**config.mk**
```make
export PLATFORM = ihp-sg13g2
export DESIGN_NAME = mlu_muldiv_seq_flat
export DESIGN_NICKNAME = d
export VERILOG_FILES = /design/src/rtl/mlu_muldiv_seq_pkg.sv /design/src/rtl/mlu_muldiv_seq_if.sv /design/src/rtl/mlu_muldiv_seq_iter_counter.sv /design/src/rtl/mlu_muldiv_seq.sv /design/src/flat_wrapper.sv
export SDC_FILE = /design/constraint.sdc
export NUM_CORES = 1
export LEC_CHECK = 0
export BUFFER_PORTS_ARGS = -buffer_cell sg13g2_buf_2
export CORE_AREA = 30 30 200 203
export CTS_BUF_LIST = sg13g2_buf_4 sg13g2_buf_8 sg13g2_buf_16
export DETAILED_ROUTE_END_ITERATION = 16
export DIE_AREA = 0 0 230 233
export GPL_TIMING_DRIVEN = 0
export PLACE_DENSITY = 0.88
export SYNTH_ARGS = -nofsm -noshare
export SYNTH_HDL_FRONTEND = slang
export SYNTH_HIERARCHICAL = 1
export SYNTH_SLANG_ARGS = --single-unit
```
**constraint.sdc**
```tcl
create_clock -name i_clk -period 4.2 [get_ports i_clk]
set_input_delay 0.84 -clock i_clk [delete_from_list [all_inputs] [get_ports i_clk]]
set_output_delay 0.84 -clock i_clk [all_outputs]
set_load 0.01 [all_outputs]
```
**src/rtl/mlu_muldiv_seq_pkg.sv**
```systemverilog
// Shared types for the iterative multiply/divide sequencer and its MLU hookup.
// Holds the function select, MLU opcodes, iteration count and step helpers.
// No logic of its own; imported by the interface, the counter and the top.
package mlu_muldiv_seq_pkg;

  // Function select presented with START
  typedef enum logic {
    MULDIV_MULU = 1'b0,
    MULDIV_DIVU = 1'b1
  } muldiv_fn_t;

  // One iteration per operand bit; tied to the MLU width
  localparam int MULDIV_ITERS = 32;
  localparam int MULDIV_CNT_W = $clog2(MULDIV_ITERS);

  // MLU opcodes; ADD/SUB are the only ones this block issues
  typedef enum logic [2:0] {
    MLU_NOP0 = 3'd0,
    MLU_ADD  = 3'd1,
    MLU_SUB  = 3'd2,
    MLU_AND  = 3'd3,
    MLU_OR   = 3'd4,
    MLU_XOR  = 3'd5,
    MLU_NOP6 = 3'd6,
    MLU_NOP7 = 3'd7
  } mlu_op_t;

  // 64-bit HI:LO accumulator
  typedef struct packed {
    logic [31:0] hi;
    logic [31:0] lo;
  } muldiv_acc_t;

  // Shift-and-add step: {carry, sum, LO} shifted right by one, LSB dropped
  function automatic muldiv_acc_t mul_step(input logic c, input logic [31:0] sum,
                                           input logic [31:0] lo);
    muldiv_acc_t r;
    r.hi = {c, sum[31:1]};
    r.lo = {sum[0], lo[31:1]};
    return r;
  endfunction

  // Restoring-division step: keep the difference when the shifted remainder >= divisor
  function automatic muldiv_acc_t div_step(input logic ge, input logic [31:0] diff,
                                           input logic [31:0] s, input logic [31:0] lo);
    muldiv_acc_t r;
    r.hi = ge ? diff : s;
    r.lo = {lo[30:0], ge};
    return r;
  endfunction

endpackage

```
**src/rtl/mlu_muldiv_seq_if.sv**
```systemverilog
// Request/result handshake plus the borrowed-MLU operand/result bus.
// Purely wiring; no latency of its own.
// START is only honoured by the sequencer while it is idle; no backpressure.
interface mlu_muldiv_seq_if;
  import mlu_muldiv_seq_pkg::*;

  // request side
  logic        start;
  muldiv_fn_t  fn;
  logic [31:0] x;
  logic [31:0] y;
  // result side
  logic        busy;
  logic        done;
  logic        div_zero;
  logic [31:0] res_lo;
  logic [31:0] res_hi;
  // MLU side
  logic        mlu_own;
  logic [31:0] mlu_a;
  logic [31:0] mlu_b;
  mlu_op_t     mlu_op;
  logic        mlu_c_in;
  logic [31:0] mlu_out;
  logic        mlu_c;

  // Register file / datapath side: issues requests and returns MLU results
  modport master (
    output start, fn, x, y, mlu_out, mlu_c,
    input  busy, done, div_zero, res_lo, res_hi,
    input  mlu_own, mlu_a, mlu_b, mlu_op, mlu_c_in
  );

  // Sequencer side
  modport slave (
    input  start, fn, x, y, mlu_out, mlu_c,
    output busy, done, div_zero, res_lo, res_hi,
    output mlu_own, mlu_a, mlu_b, mlu_op, mlu_c_in
  );

endinterface

```
**src/rtl/mlu_muldiv_seq_iter_counter.sv**
```systemverilog
// Iteration counter for the mul/div sequencer: clear, enable, terminal count.
// TC is combinational from the registered count (flags the last iteration).
// No handshake; counts whenever EN is high, CLR has priority.
module muldiv_iter_counter
  import mlu_muldiv_seq_pkg::*;
#(
  parameter int ITERS = MULDIV_ITERS
) (
  input  logic i_clk,
  input  logic i_n_rst,
  input  logic i_clr,
  input  logic i_en,
  output logic o_tc
);

  localparam int CW = $clog2(ITERS);
  localparam logic [CW-1:0] TC_VAL = CW'(ITERS - 1);

  logic [CW-1:0] r_count;

  // Count iterations; reset and clear both return to zero
  always_ff @(posedge i_clk) begin
    if (i_n_rst) begin
      r_count <= '0;
    end else if (i_clr) begin
      r_count <= '0;
    end else if (i_en) begin
      r_count <= r_count + 1'b1;
    end
  end

  assign o_tc = (r_count == TC_VAL);

endmodule

```
**src/rtl/mlu_muldiv_seq.sv**
```systemverilog
// Iterative 32-bit unsigned MULU/DIVU sequencer driving the shared MLU one step per cycle.
// Latency: DONE 33 cycles after START acceptance; divide-by-zero finishes in 1 cycle.
// START is sampled only in IDLE; requests while busy or done are dropped, not queued.
module mlu_muldiv_seq
  import mlu_muldiv_seq_pkg::*;
(
  input  logic                i_clk,
  input  logic                i_n_rst,
  mlu_muldiv_seq_if.slave     io_bus
);

  typedef enum logic [1:0] {
    ST_IDLE = 2'd0,
    ST_MUL  = 2'd1,
    ST_DIV  = 2'd2,
    ST_DONE = 2'd3
  } state_t;

  state_t      r_state;
  logic [31:0] r_hi;
  logic [31:0] r_lo;
  logic [31:0] r_m;
  logic [31:0] r_res_hi;
  logic [31:0] r_res_lo;
  logic        r_busy;
  logic        r_done;
  logic        r_div_zero;
  logic        r_mlu_own;

  logic        w_accept;
  logic        w_cnt_en;
  logic        w_cnt_tc;
  logic [31:0] w_div_s;
  logic        w_div_ge;
  muldiv_acc_t w_acc_nxt;
  logic [31:0] w_mlu_a;
  logic [31:0] w_mlu_b;
  mlu_op_t     w_mlu_op;
  logic        w_mlu_c_in;

  assign w_accept = (r_state == ST_IDLE) && io_bus.start;
  assign w_cnt_en = (r_state == ST_MUL) || (r_state == ST_DIV);

  muldiv_iter_counter #(
    .ITERS (MULDIV_ITERS)
  ) u_iter_cnt (
    .i_clk   (i_clk),
    .i_n_rst (i_n_rst),
    .i_clr   (w_accept),
    .i_en    (w_cnt_en),
    .o_tc    (w_cnt_tc)
  );

  // Shifted partial remainder and its ">= divisor" decision; bit T covers the 33rd bit
  assign w_div_s  = {r_hi[30:0], r_lo[31]};
  assign w_div_ge = r_hi[31] | io_bus.mlu_c;

  // Drive the MLU from the current accumulator; idle/done park it on NOP0 with zero operands
  always_comb begin
    w_mlu_a    = '0;
    w_mlu_b    = '0;
    w_mlu_op   = MLU_NOP0;
    w_mlu_c_in = 1'b0;
    case (r_state)
      ST_MUL: begin
        w_mlu_a  = r_hi;
        w_mlu_b  = r_lo[0] ? r_m : '0;
        w_mlu_op = MLU_ADD;
      end
      ST_DIV: begin
        w_mlu_a    = w_div_s;
        w_mlu_b    = r_m;
        w_mlu_op   = MLU_SUB;
        w_mlu_c_in = 1'b1;
      end
      default: begin
      end
    endcase
  end

  // Next accumulator value from this cycle's MLU result
  always_comb begin
    w_acc_nxt = '{hi: r_hi, lo: r_lo};
    if (r_state == ST_MUL) begin
      w_acc_nxt = mul_step(io_bus.mlu_c, io_bus.mlu_out, r_lo);
    end else if (r_state == ST_DIV) begin
      w_acc_nxt = div_step(w_div_ge, io_bus.mlu_out, w_div_s, r_lo);
    end
  end

  // Sequencer FSM with accumulator, result and status registers
  always_ff @(posedge i_clk) begin
    if (i_n_rst) begin
      r_state    <= ST_IDLE;
      r_hi       <= '0;
      r_lo       <= '0;
      r_m        <= '0;
      r_res_hi   <= '0;
      r_res_lo   <= '0;
      r_busy     <= 1'b0;
      r_done     <= 1'b0;
      r_div_zero <= 1'b0;
      r_mlu_own  <= 1'b0;
    end else begin
      case (r_state)
        ST_IDLE: begin
          r_done <= 1'b0;
          if (io_bus.start) begin
            r_div_zero <= 1'b0;
            if (io_bus.fn == MULDIV_MULU || io_bus.y != '0) begin
              r_hi      <= '0;
              r_lo      <= io_bus.x;
              r_m       <= io_bus.y;
              r_busy    <= 1'b1;
              r_mlu_own <= 1'b1;
              r_state   <= (io_bus.fn == MULDIV_MULU) ? ST_MUL : ST_DIV;
            end else begin
              // Divide by zero: all-ones quotient, dividend as remainder, MLU untouched
              r_res_lo   <= '1;
              r_res_hi   <= io_bus.x;
              r_div_zero <= 1'b1;
              r_done     <= 1'b1;
              r_state    <= ST_DONE;
            end
          end
        end
        ST_MUL, ST_DIV: begin
          r_hi <= w_acc_nxt.hi;
          r_lo <= w_acc_nxt.lo;
          if (w_cnt_tc) begin
            r_res_hi  <= w_acc_nxt.hi;
            r_res_lo  <= w_acc_nxt.lo;
            r_busy    <= 1'b0;
            r_mlu_own <= 1'b0;
            r_done    <= 1'b1;
            r_state   <= ST_DONE;
          end
        end
        ST_DONE: begin
          r_done  <= 1'b0;
          r_state <= ST_IDLE;
        end
        default: begin
          r_state <= ST_IDLE;
        end
      endcase
    end
  end

  assign io_bus.busy     = r_busy;
  assign io_bus.done     = r_done;
  assign io_bus.div_zero = r_div_zero;
  assign io_bus.res_lo   = r_res_lo;
  assign io_bus.res_hi   = r_res_hi;
  assign io_bus.mlu_own  = r_mlu_own;
  assign io_bus.mlu_a    = w_mlu_a;
  assign io_bus.mlu_b    = w_mlu_b;
  assign io_bus.mlu_op   = w_mlu_op;
  assign io_bus.mlu_c_in = w_mlu_c_in;

endmodule

```
**src/flat_wrapper.sv**
```systemverilog
// flat-port wrapper written by rule: the top's interface ports become plain ports
module mlu_muldiv_seq_flat import mlu_muldiv_seq_pkg::*;
  (i_clk, i_n_rst, io_bus_start, io_bus_fn, io_bus_x, io_bus_y, io_bus_mlu_out, io_bus_mlu_c, io_bus_busy, io_bus_done, io_bus_div_zero, io_bus_res_lo, io_bus_res_hi, io_bus_mlu_own, io_bus_mlu_a, io_bus_mlu_b, io_bus_mlu_op, io_bus_mlu_c_in);
  mlu_muldiv_seq_if io_bus_i ();
  input  logic i_clk;
  input  logic i_n_rst;
  input wire logic [$bits(io_bus_i.start)-1:0] io_bus_start;
  input wire logic [$bits(io_bus_i.fn)-1:0] io_bus_fn;
  input wire logic [$bits(io_bus_i.x)-1:0] io_bus_x;
  input wire logic [$bits(io_bus_i.y)-1:0] io_bus_y;
  input wire logic [$bits(io_bus_i.mlu_out)-1:0] io_bus_mlu_out;
  input wire logic [$bits(io_bus_i.mlu_c)-1:0] io_bus_mlu_c;
  output wire logic [$bits(io_bus_i.busy)-1:0] io_bus_busy;
  output wire logic [$bits(io_bus_i.done)-1:0] io_bus_done;
  output wire logic [$bits(io_bus_i.div_zero)-1:0] io_bus_div_zero;
  output wire logic [$bits(io_bus_i.res_lo)-1:0] io_bus_res_lo;
  output wire logic [$bits(io_bus_i.res_hi)-1:0] io_bus_res_hi;
  output wire logic [$bits(io_bus_i.mlu_own)-1:0] io_bus_mlu_own;
  output wire logic [$bits(io_bus_i.mlu_a)-1:0] io_bus_mlu_a;
  output wire logic [$bits(io_bus_i.mlu_b)-1:0] io_bus_mlu_b;
  output wire logic [$bits(io_bus_i.mlu_op)-1:0] io_bus_mlu_op;
  output wire logic [$bits(io_bus_i.mlu_c_in)-1:0] io_bus_mlu_c_in;
  assign io_bus_i.start = io_bus_start;
  assign io_bus_i.fn = io_bus_fn;
  assign io_bus_i.x = io_bus_x;
  assign io_bus_i.y = io_bus_y;
  assign io_bus_i.mlu_out = io_bus_mlu_out;
  assign io_bus_i.mlu_c = io_bus_mlu_c;
  assign io_bus_busy = io_bus_i.busy;
  assign io_bus_done = io_bus_i.done;
  assign io_bus_div_zero = io_bus_i.div_zero;
  assign io_bus_res_lo = io_bus_i.res_lo;
  assign io_bus_res_hi = io_bus_i.res_hi;
  assign io_bus_mlu_own = io_bus_i.mlu_own;
  assign io_bus_mlu_a = io_bus_i.mlu_a;
  assign io_bus_mlu_b = io_bus_i.mlu_b;
  assign io_bus_mlu_op = io_bus_i.mlu_op;
  assign io_bus_mlu_c_in = io_bus_i.mlu_c_in;
  mlu_muldiv_seq u_core (.i_clk(i_clk), .i_n_rst(i_n_rst), .io_bus(io_bus_i));
endmodule
```
# Word-level counts from Yosys, hierarchy flattened
# Cells that the tools add are included.
# word_totals
ff_bits	170
inputBits	101
output_inout_bits	136
wordCells	70
# op_classes
add_sub_neg	1
eq_ne	8
n_mux	35
n_bitwise	2
reduce_logical	14
# op_table
op	n
32-bit two-way mux	12
32-bit case mux with 2 select lines	6
64-bit two-way mux	2
32-bit nonzero test	1
2-bit two-way mux	4
2-bit inequality test (second input constant)	4
4-bit AND reduction	2
1-bit two-way mux	7
2-bit case mux with 3 select lines	1
3-bit AND reduction	2
5-bit by 1-bit adder with 5-bit output (second input constant)	1
5-bit equality test (second input constant)	1
2-bit equality test (second input constant)	2
2-bit case mux with 2 select lines	1
2-bit AND reduction	2
2-bit OR reduction	2
1-bit case mux with 3 select lines	1
2-bit by 1-bit equality test with 1-bit output (second input constant)	1
2-bit logical NOT	1
1-bit logical OR	2
1-bit case mux with 2 select lines	1
2-bit nonzero test	1
1-bit logical AND	1
1-bit inverter	1
1-bit OR	1

# Longest topological paths before layout
# Gate-level depths: netlist (run 1).
# depth
ltp_word	6
mapped_depth	9
ltp_nobuf	6

# By module
# Netlist (run 1), hierarchy kept.
# modules_own_cells
mod	instances	cells_each	area_per_inst_um2	seq_area_each_um2
mlu_muldiv_seq	1	971	16652.6	8083.2
muldiv_iter_counter	1	24	430.0	244.9

# Least setup slack after synthesis (run 1)
# Ideal clock, no wire load.
# synth_timing
kind	input port to flip-flop
startpoint	input io_bus_y[16]
endpoint	register u_core.r_res_lo[31] (netlist: u_core/io_bus.res_lo[31])
setup_time_ps	139
arrival_ps	1857
required_time_ps	4061
slack_ps	2204
cell_stages	7
path_buffers	2
path_cell_list	nor4_2 > nand4_1 > nor4_2 > o21ai_1 > buf_8 > buf_16 > a221oi_1
# synth_via
elab_chain_len	4
# synth_lines
item	line_no	source
start, declared	flat_wrapper.sv:10	input wire logic [$bits(io_bus_i.y)-1:0] io_bus_y;
32-bit nonzero test	mlu_muldiv_seq.sv:110	if (io_bus.fn == MULDIV_MULU || io_bus.y != '0) begin
1-bit logical OR	mlu_muldiv_seq.sv:110	
2-bit inequality test (no source line)	n/a	
4-bit AND reduction (no source line)	n/a	
end signal, assigned	mlu_muldiv_seq.sv:132	r_res_lo <= w_acc_nxt.lo;
end, declared	mlu_muldiv_seq.sv:24	logic [31:0] r_res_lo;
# Every way passes these cells.
# A chain may end at the register's enable or synchronous reset.

# Worst setup path after layout (run 1)
# layout_timing
startpoint	register u_core.r_state[1]
endpoint	output io_bus_mlu_b[4]
# layout_via
elab_chain_len	2
word_cells_on_any_way	3
classes_between	2 x eq/ne; 1 x mux
# layout_lines
item	line_no	source
start, declared	mlu_muldiv_seq.sv:19	state_t r_state;
start signal, assigned	mlu_muldiv_seq.sv:116	r_state <= (io_bus.fn == MULDIV_MULU) ? ST_MUL : ST_DIV;
2-bit equality test or 2-bit by 1-bit equality test with 1-bit output (tied branches)	mlu_muldiv_seq.sv:64	case (r_state)
32-bit case mux with 2 select lines (*)	mlu_muldiv_seq.sv:64	
end, declared	flat_wrapper.sv:20	output wire logic [$bits(io_bus_i.mlu_b)-1:0] io_bus_mlu_b;
# Every way passes the cells marked *; elsewhere a longest branch is shown, timed or not.

==> flow_metrics.tcl, run 1 <==
set metrics [dict create \
    avgSynthCellArea_sq_um 17.2 \
    numCtsBuffers 49 \
    worstMarginPinSlew_ps 601 \
    vias 9856 \
    gp_congestion 0.601 \
    busiest_layer "Metal2" \
    drive_gt1_frac 0.208 \
    num_tap_cells 0 \
    finalSetupViolCount 0 \
    fanout_violations 1 \
    yosysWarnings 5 \
    drt_iter0_markers 934 \
    synth_top_area_share 0.488 \
    nets 1634 \
    synthFlopType "dfrbpq_1" \
    die_y_um 233 \
    seqPwrFrac 0.512 \
    initial_core_util 0.593 \
    p_int_mw 3.76 \
    yosysMostFrequentCell "dfrbpq_1" \
    wl_metal2_um 23400 \
    finClkSkew_ps 7.71 \
    synthTopCellsByArea "dfrbpq_1 (49%), mux2_1 (9.7%), nor2b_1 (6.9%)" \
    metal4_usage 0.0168 \
    metal4_length_um 4900 \
    routed_wl_um 51600 \
    outcome "finished, violations left" \
    critPathCaptureType "primary output" \
    drv_cap 0 \
    area_delta_synth_final_pct 32.3 \
    drc 0 \
    hold_path_class "reg2reg" \
    combPwrFrac 0.128 \
    die_w_um 230 \
    post-cts-setup-buffers 0 \
    slew_headroom 0.760 \
    setup.worst_path.class "reg2out" \
    diodes 0 \
    grt_overflow 0 \
    clock_latency_ps 380 \
    antenna_found_initial 0 \
    worst_ir_drop_vdd_mv 2.50 \
    ys_seq_elements 170 \
    detail_route.vias_per_cell 6.40 \
    synth-xor-area-share 0.00425 \
    power_frac_clock 0.360 \
    powerDensity_nw_per_um2 208 \
    antenna_left 0 \
    portBuffers 235 \
    power.leakage_nw 559 \
    cts_resized 0 \
    yosysSeqAreaShare 0.488 \
    clk_pin_slew_ps 30 \
    syn_inst 995 \
    synth_mux_area_frac 0.101 \
    synth_comb_area_leader "compound AO/OA/AOI/OAI gates" \
    switchingPower_uw 946 \
    dr.pass1.iters 5 \
    cts.sinks 170 \
    cp.required_ps 3360 \
    ios 237 \
    syn_area_sq_um 17100 \
    avgRoutedWirePerCell_um 33.5 \
    rsz0062_at_grt "no" \
    synth_cell_type_count 33 \
    fin_crit_ps 3270 \
    start_kind "flip-flop" \
    cts_max_level 5 \
    wl_metal3_um 23200 \
    cts_root_buf "buf_8" \
    timing.fmax_mhz 306 \
    timing.final.crit_share 0.777 \
    arrival_ps 2430 \
    core-area_sq_um 28800 \
    std_cell_rows 45 \
    grt_max_degree 17 \
    setup_tns_ps 0 \
    cts_tree "built" \
    grt_first_pass_wirelength_um 74800 \
    grt_use_metal3 0.197 \
    holdBufCountCts 0 \
    synth_top_area_cell "dfrbpq_1" \
    synth_commonest_cells "dfrbpq_1 (170), nor2b_1 (129), inv_1 (103)" \
    switching_share 0.201 \
    synth_compound_area_frac 0.175 \
    cp_max_fo 8 \
    placed_cell_area_sq_um 21000 \
    grt_pass1_vias 9809 \
    finalPower_mw 4.71 \
    synthSimpleGateAreaFrac 0.140 \
    grt_usage 0.125 \
    stdcell_area_sq_um 22600 \
    metal2_usage 0.295 \
    slew_violations 0 \
    design.die.area_sq_um 53600 \
    violations "fanout limit" \
    hpwl_um 40700 \
    hold_violations 0 \
    clockBufferDepth 3 \
]
cell families after synthesis:
logic type | Yosys count
AO/OA/AOI/OAI | 273
multiplexers | 95
other | 3
buffers and inverters | 196
AND/OR/NAND/NOR | 253
flip-flops | 170
XOR/XNOR | 5
cell type report:
type / instances / area, sq um
clock buffers: 49 / 1500
flip-flops and latches: 170 / 8330
fillers: 1145 / 6220
plain buffers: 93 / 985
repair buffers: 319 / 2740
clock inverters: 10 / 54.4
inverters: 103 / 561
multi-input cells: 626 / 7190
tie cells: 171 / 1240
path summary, 6_finish.rpt:
check	depth (start not counted)	from	slack, ps	to
worst max-delay path	12	u_core/r_state[1]$_SDFFE_PP0P_	930	io_bus_mlu_b[4]
worst min-delay path	2	u_core/io_bus.res_lo[7]$_SDFFE_PP0P_	300	u_core/io_bus.res_lo[7]$_SDFFE_PP0P_
worst max register to register	11	u_core/r_state[1]$_SDFFE_PP0P_	1710	u_core/io_bus.res_hi[26]$_SDFFE_PP0P_
worst min register to register	2	u_core/io_bus.res_lo[7]$_SDFFE_PP0P_	300	u_core/io_bus.res_lo[7]$_SDFFE_PP0P_
power by group through the flow:
stage               Sequential (mW)  Clock [mW]  Combinational [mW]
floorplan                      2.42           0               0.350
global placement               2.42           0               0.531
detailed placement             2.43           0               0.577
CTS                            2.41        1.69               0.588
global route                   2.42        1.76               0.645
finish                         2.41        1.69               0.602
through the flow:
stage	hold WS (ps)	util	worst slack [ps]	std cells
2_1_floorplan	276	-	2200	1163
3_3_place_gp	288	0.709	1860	1398
3_5_place_dp	293	0.730	1240	1482
4_1_cts	303	0.784	990	1541
5_1_grt	313	0.784	768	1541
6_report	304	0.784	935	1541
critical path, cell delays in order (launching register included):
cell and delay, ps:
dfrbpq_1 170, buf_2 70, buf_1 150, nor2b_1 140, buf_2 90, buf_1 170, buf_1 180, buf_1 260
a21oi_1 240, buf_1 160, buf_1 170, nor2b_1 120, buf_2 120
state kept, by name (all words and copies together), names as in the netlist:
signal / flops
u_core/io_bus.done: 1
u_core/io_bus.res_lo: 32
u_core/io_bus.res_hi: 32
u_core/io_bus.div_zero: 1
u_core/r_hi: 32
u_core/r_m: 32
u_core/r_state: 2
u_core/u_iter_cnt/r_count: 5
u_core/r_lo: 32
u_core/io_bus.mlu_own: 1
routing by layer:
layer   up-vias  part of all wire
Metal1     4566                 -
Metal4        6             0.095
Metal5        -           0.00058
Metal3      655              0.45
Metal2     4629              0.45
cells in the final DEF (no fill, tap or decap), types with 14 or more instances in the layout:
cell type	netlist	layout
nand2_1	43	43
nor2b_1	129	129
buf_2	12	247
a22oi_1	95	95
tiehi	2	170
a21oi_1	71	71
buf_16	6	22
inv_1	103	113
a221oi_1	64	64
mux2_1	91	91
and3_1	31	31
nor2_1	14	14
dfrbpq_1	170	170
o21ai_1	42	42
buf_8	1	34
buf_1	68	152
(Power assumes the default switching activity.)
==> run 2: changes to the inputs <==
--- a/config.mk
+++ b/config.mk
@@ -6,12 +6,12 @@
 export NUM_CORES = 1
 export LEC_CHECK = 0
 export BUFFER_PORTS_ARGS = -buffer_cell sg13g2_buf_2
-export CORE_AREA = 30 30 200 203
+export CORE_AREA = 30 30 216 219
 export CTS_BUF_LIST = sg13g2_buf_4 sg13g2_buf_8 sg13g2_buf_16
 export DETAILED_ROUTE_END_ITERATION = 16
-export DIE_AREA = 0 0 230 233
+export DIE_AREA = 0 0 246 249
 export GPL_TIMING_DRIVEN = 0
-export PLACE_DENSITY = 0.88
+export PLACE_DENSITY = 0.78
 export SYNTH_ARGS = -nofsm -noshare
 export SYNTH_HDL_FRONTEND = slang
 export SYNTH_HIERARCHICAL = 1
==> constraint.sdc (replaced) <==
create_clock -name i_clk -period 2.9 [get_ports i_clk]
set_input_delay 0.58 -clock i_clk [delete_from_list [all_inputs] [get_ports i_clk]]
set_output_delay 0.58 -clock i_clk [all_outputs]
set_load 0.01 [all_outputs]
==> run 2 against run 1 <==
Effect of this change: the run still ends with fanout limit unresolved; worst hold slack got worse by 8.1 ps; clock skew increased by 7.7 ps; flip-flop and latch count unchanged; combinational power increased by 43%; final area about the same; global-route usage is 2.0 points lower; clock-buffer cell count is the same; sequential power up 45%; sequential share of layout area about the same; highest routed layer unchanged.
==> flow_metrics.tcl, run 2 (synthesized netlist as in run 1, its figures left out) <==
set metrics [dict create \
    rsz0062_at_grt "no" \
    cp_max_fo 8 \
    clock_latency_ps 380 \
    std_cell_rows 49 \
    setup.worst_path.class "reg2out" \
    nets 1634 \
    hpwl_um 41000 \
    grt_pass1_vias 9620 \
    numCtsBuffers 49 \
    slew_violations 0 \
    final.setup.worst_slack_ps 148 \
    grt_overflow 0 \
    whs_ps 296 \
    vias 9352 \
    timing.final.crit_share 0.949 \
    drive_gt1_frac 0.210 \
    portBuffers 235 \
    cts_resized 0 \
    holdBufCountCts 0 \
    clk_pin_slew_ps 30 \
    post-cts-setup-buffers 0 \
    diodes 0 \
    gp_congestion 0.598 \
    avgRoutedWirePerCell_um 32.3 \
    finClkSkew_ps 15.4 \
    violations "fanout limit" \
    powerDensity_nw_per_um2 301 \
    fin_util 0.657 \
    stdcell_area_sq_um 22600 \
    placed_cell_area_sq_um 21000 \
    finalPower_mw 6.80 \
    die_w_um 246 \
    cts.sinks 170 \
    outcome "finished, violations left" \
    grt_max_degree 17 \
    fin_crit_ps 2750 \
    dp_worst_setup_slack_ps 208 \
    drt_iter0_markers 645 \
    cp.required_ps 2320 \
    detail_route.vias_per_cell 6.07 \
    final_cell_mix "buf_2 (249), dfrbpq_1 (170), tiehi (170)" \
    dp.cells 1481 \
    dr.pass1.iters 5 \
    critPathCaptureType "primary output" \
    arrival_ps 2170 \
    core-area_sq_um 34400 \
    hold_path_class "reg2reg" \
    final_common_cell "buf_2" \
    grt_first_pass_wirelength_um 72600 \
    stdcell_count 1541 \
    hold_violations 0 \
    fanout_violations 1 \
    initial_core_util 0.497 \
    design.die.area_sq_um 61300 \
    grt_usage 0.105 \
    drv_cap 0 \
    die_y_um 249 \
    start_kind "flip-flop" \
    cts_tree "built" \
    ios 237 \
    num_tap_cells 0 \
    timing.fmax_mhz 363 \
    slew_headroom 0.761 \
    area_delta_synth_final_pct 32.4 \
    clockBufferDepth 3 \
    power.leakage_nw 885 \
    cts_root_buf "buf_8" \
    worst_ir_drop_vdd_mv 14.2 \
    antenna_found_initial 0 \
    worstMarginPinSlew_ps 600 \
    drc 0 \
    routed_wl_um 49800 \
    setup_tns_ps 0 \
    fillers 1701 \
    finalSetupViolCount 0 \
    cts_max_level 5 \
    antenna_left 0 \
]
## run 2: power by group
group / switching (mW) / internal (mW)
Combinational: 0.464 / 0.393
Sequential: 0.0796 / 3.41
Clock: 0.806 / 1.65
Total: 1.35 / 5.45
## run 2: critical path, stage by stage, from the launching register on
cell and delay [ps]:
dfrbpq_1 170, buf_2 70, buf_1 150, nand2b_1 130
inv_1 170, buf_1 170, buf_1 240, buf_1 180
buf_1 240, a22oi_1 150, inv_1 50, buf_2 90
## run 2: final timing paths
check	from	endpoint	slack, ps	depth (start not counted)
worst min-delay path	u_core/io_bus.div_zero$_SDFFE_PP0P_	u_core/io_bus.div_zero$_SDFFE_PP0P_	300	2
worst min register to register	u_core/io_bus.div_zero$_SDFFE_PP0P_	u_core/io_bus.div_zero$_SDFFE_PP0P_	300	2
worst max-delay path	u_core/r_state[1]$_SDFFE_PP0P_	io_bus_mlu_a[21]	150	11
worst max register to register	u_core/r_state[1]$_SDFFE_PP0P_	u_core/io_bus.res_hi[30]$_SDFFE_PP0P_	420	11
## run 2: final cells by class
cell class / instances / area, sq um / area share
clock inverter: 10 / 54.4 / 0.00241
sequential: 170 / 8330 / 0.368
inverter: 103 / 561 / 0.0248
multi-input combinational: 626 / 7200 / 0.318
tie: 171 / 1240 / 0.0549
buffer: 93 / 985 / 0.0436
clock buffer: 49 / 1500 / 0.0665
timing repair buffer: 319 / 2750 / 0.121
## run 2: routing by layer
metal,GRT usage,vias up,routed length [um]
Metal5,0,-,29
Metal4,0.00425,5,2680
Metal3,0.179,398,23800
Metal2,0.242,4382,23300
Metal1,-,4567,-
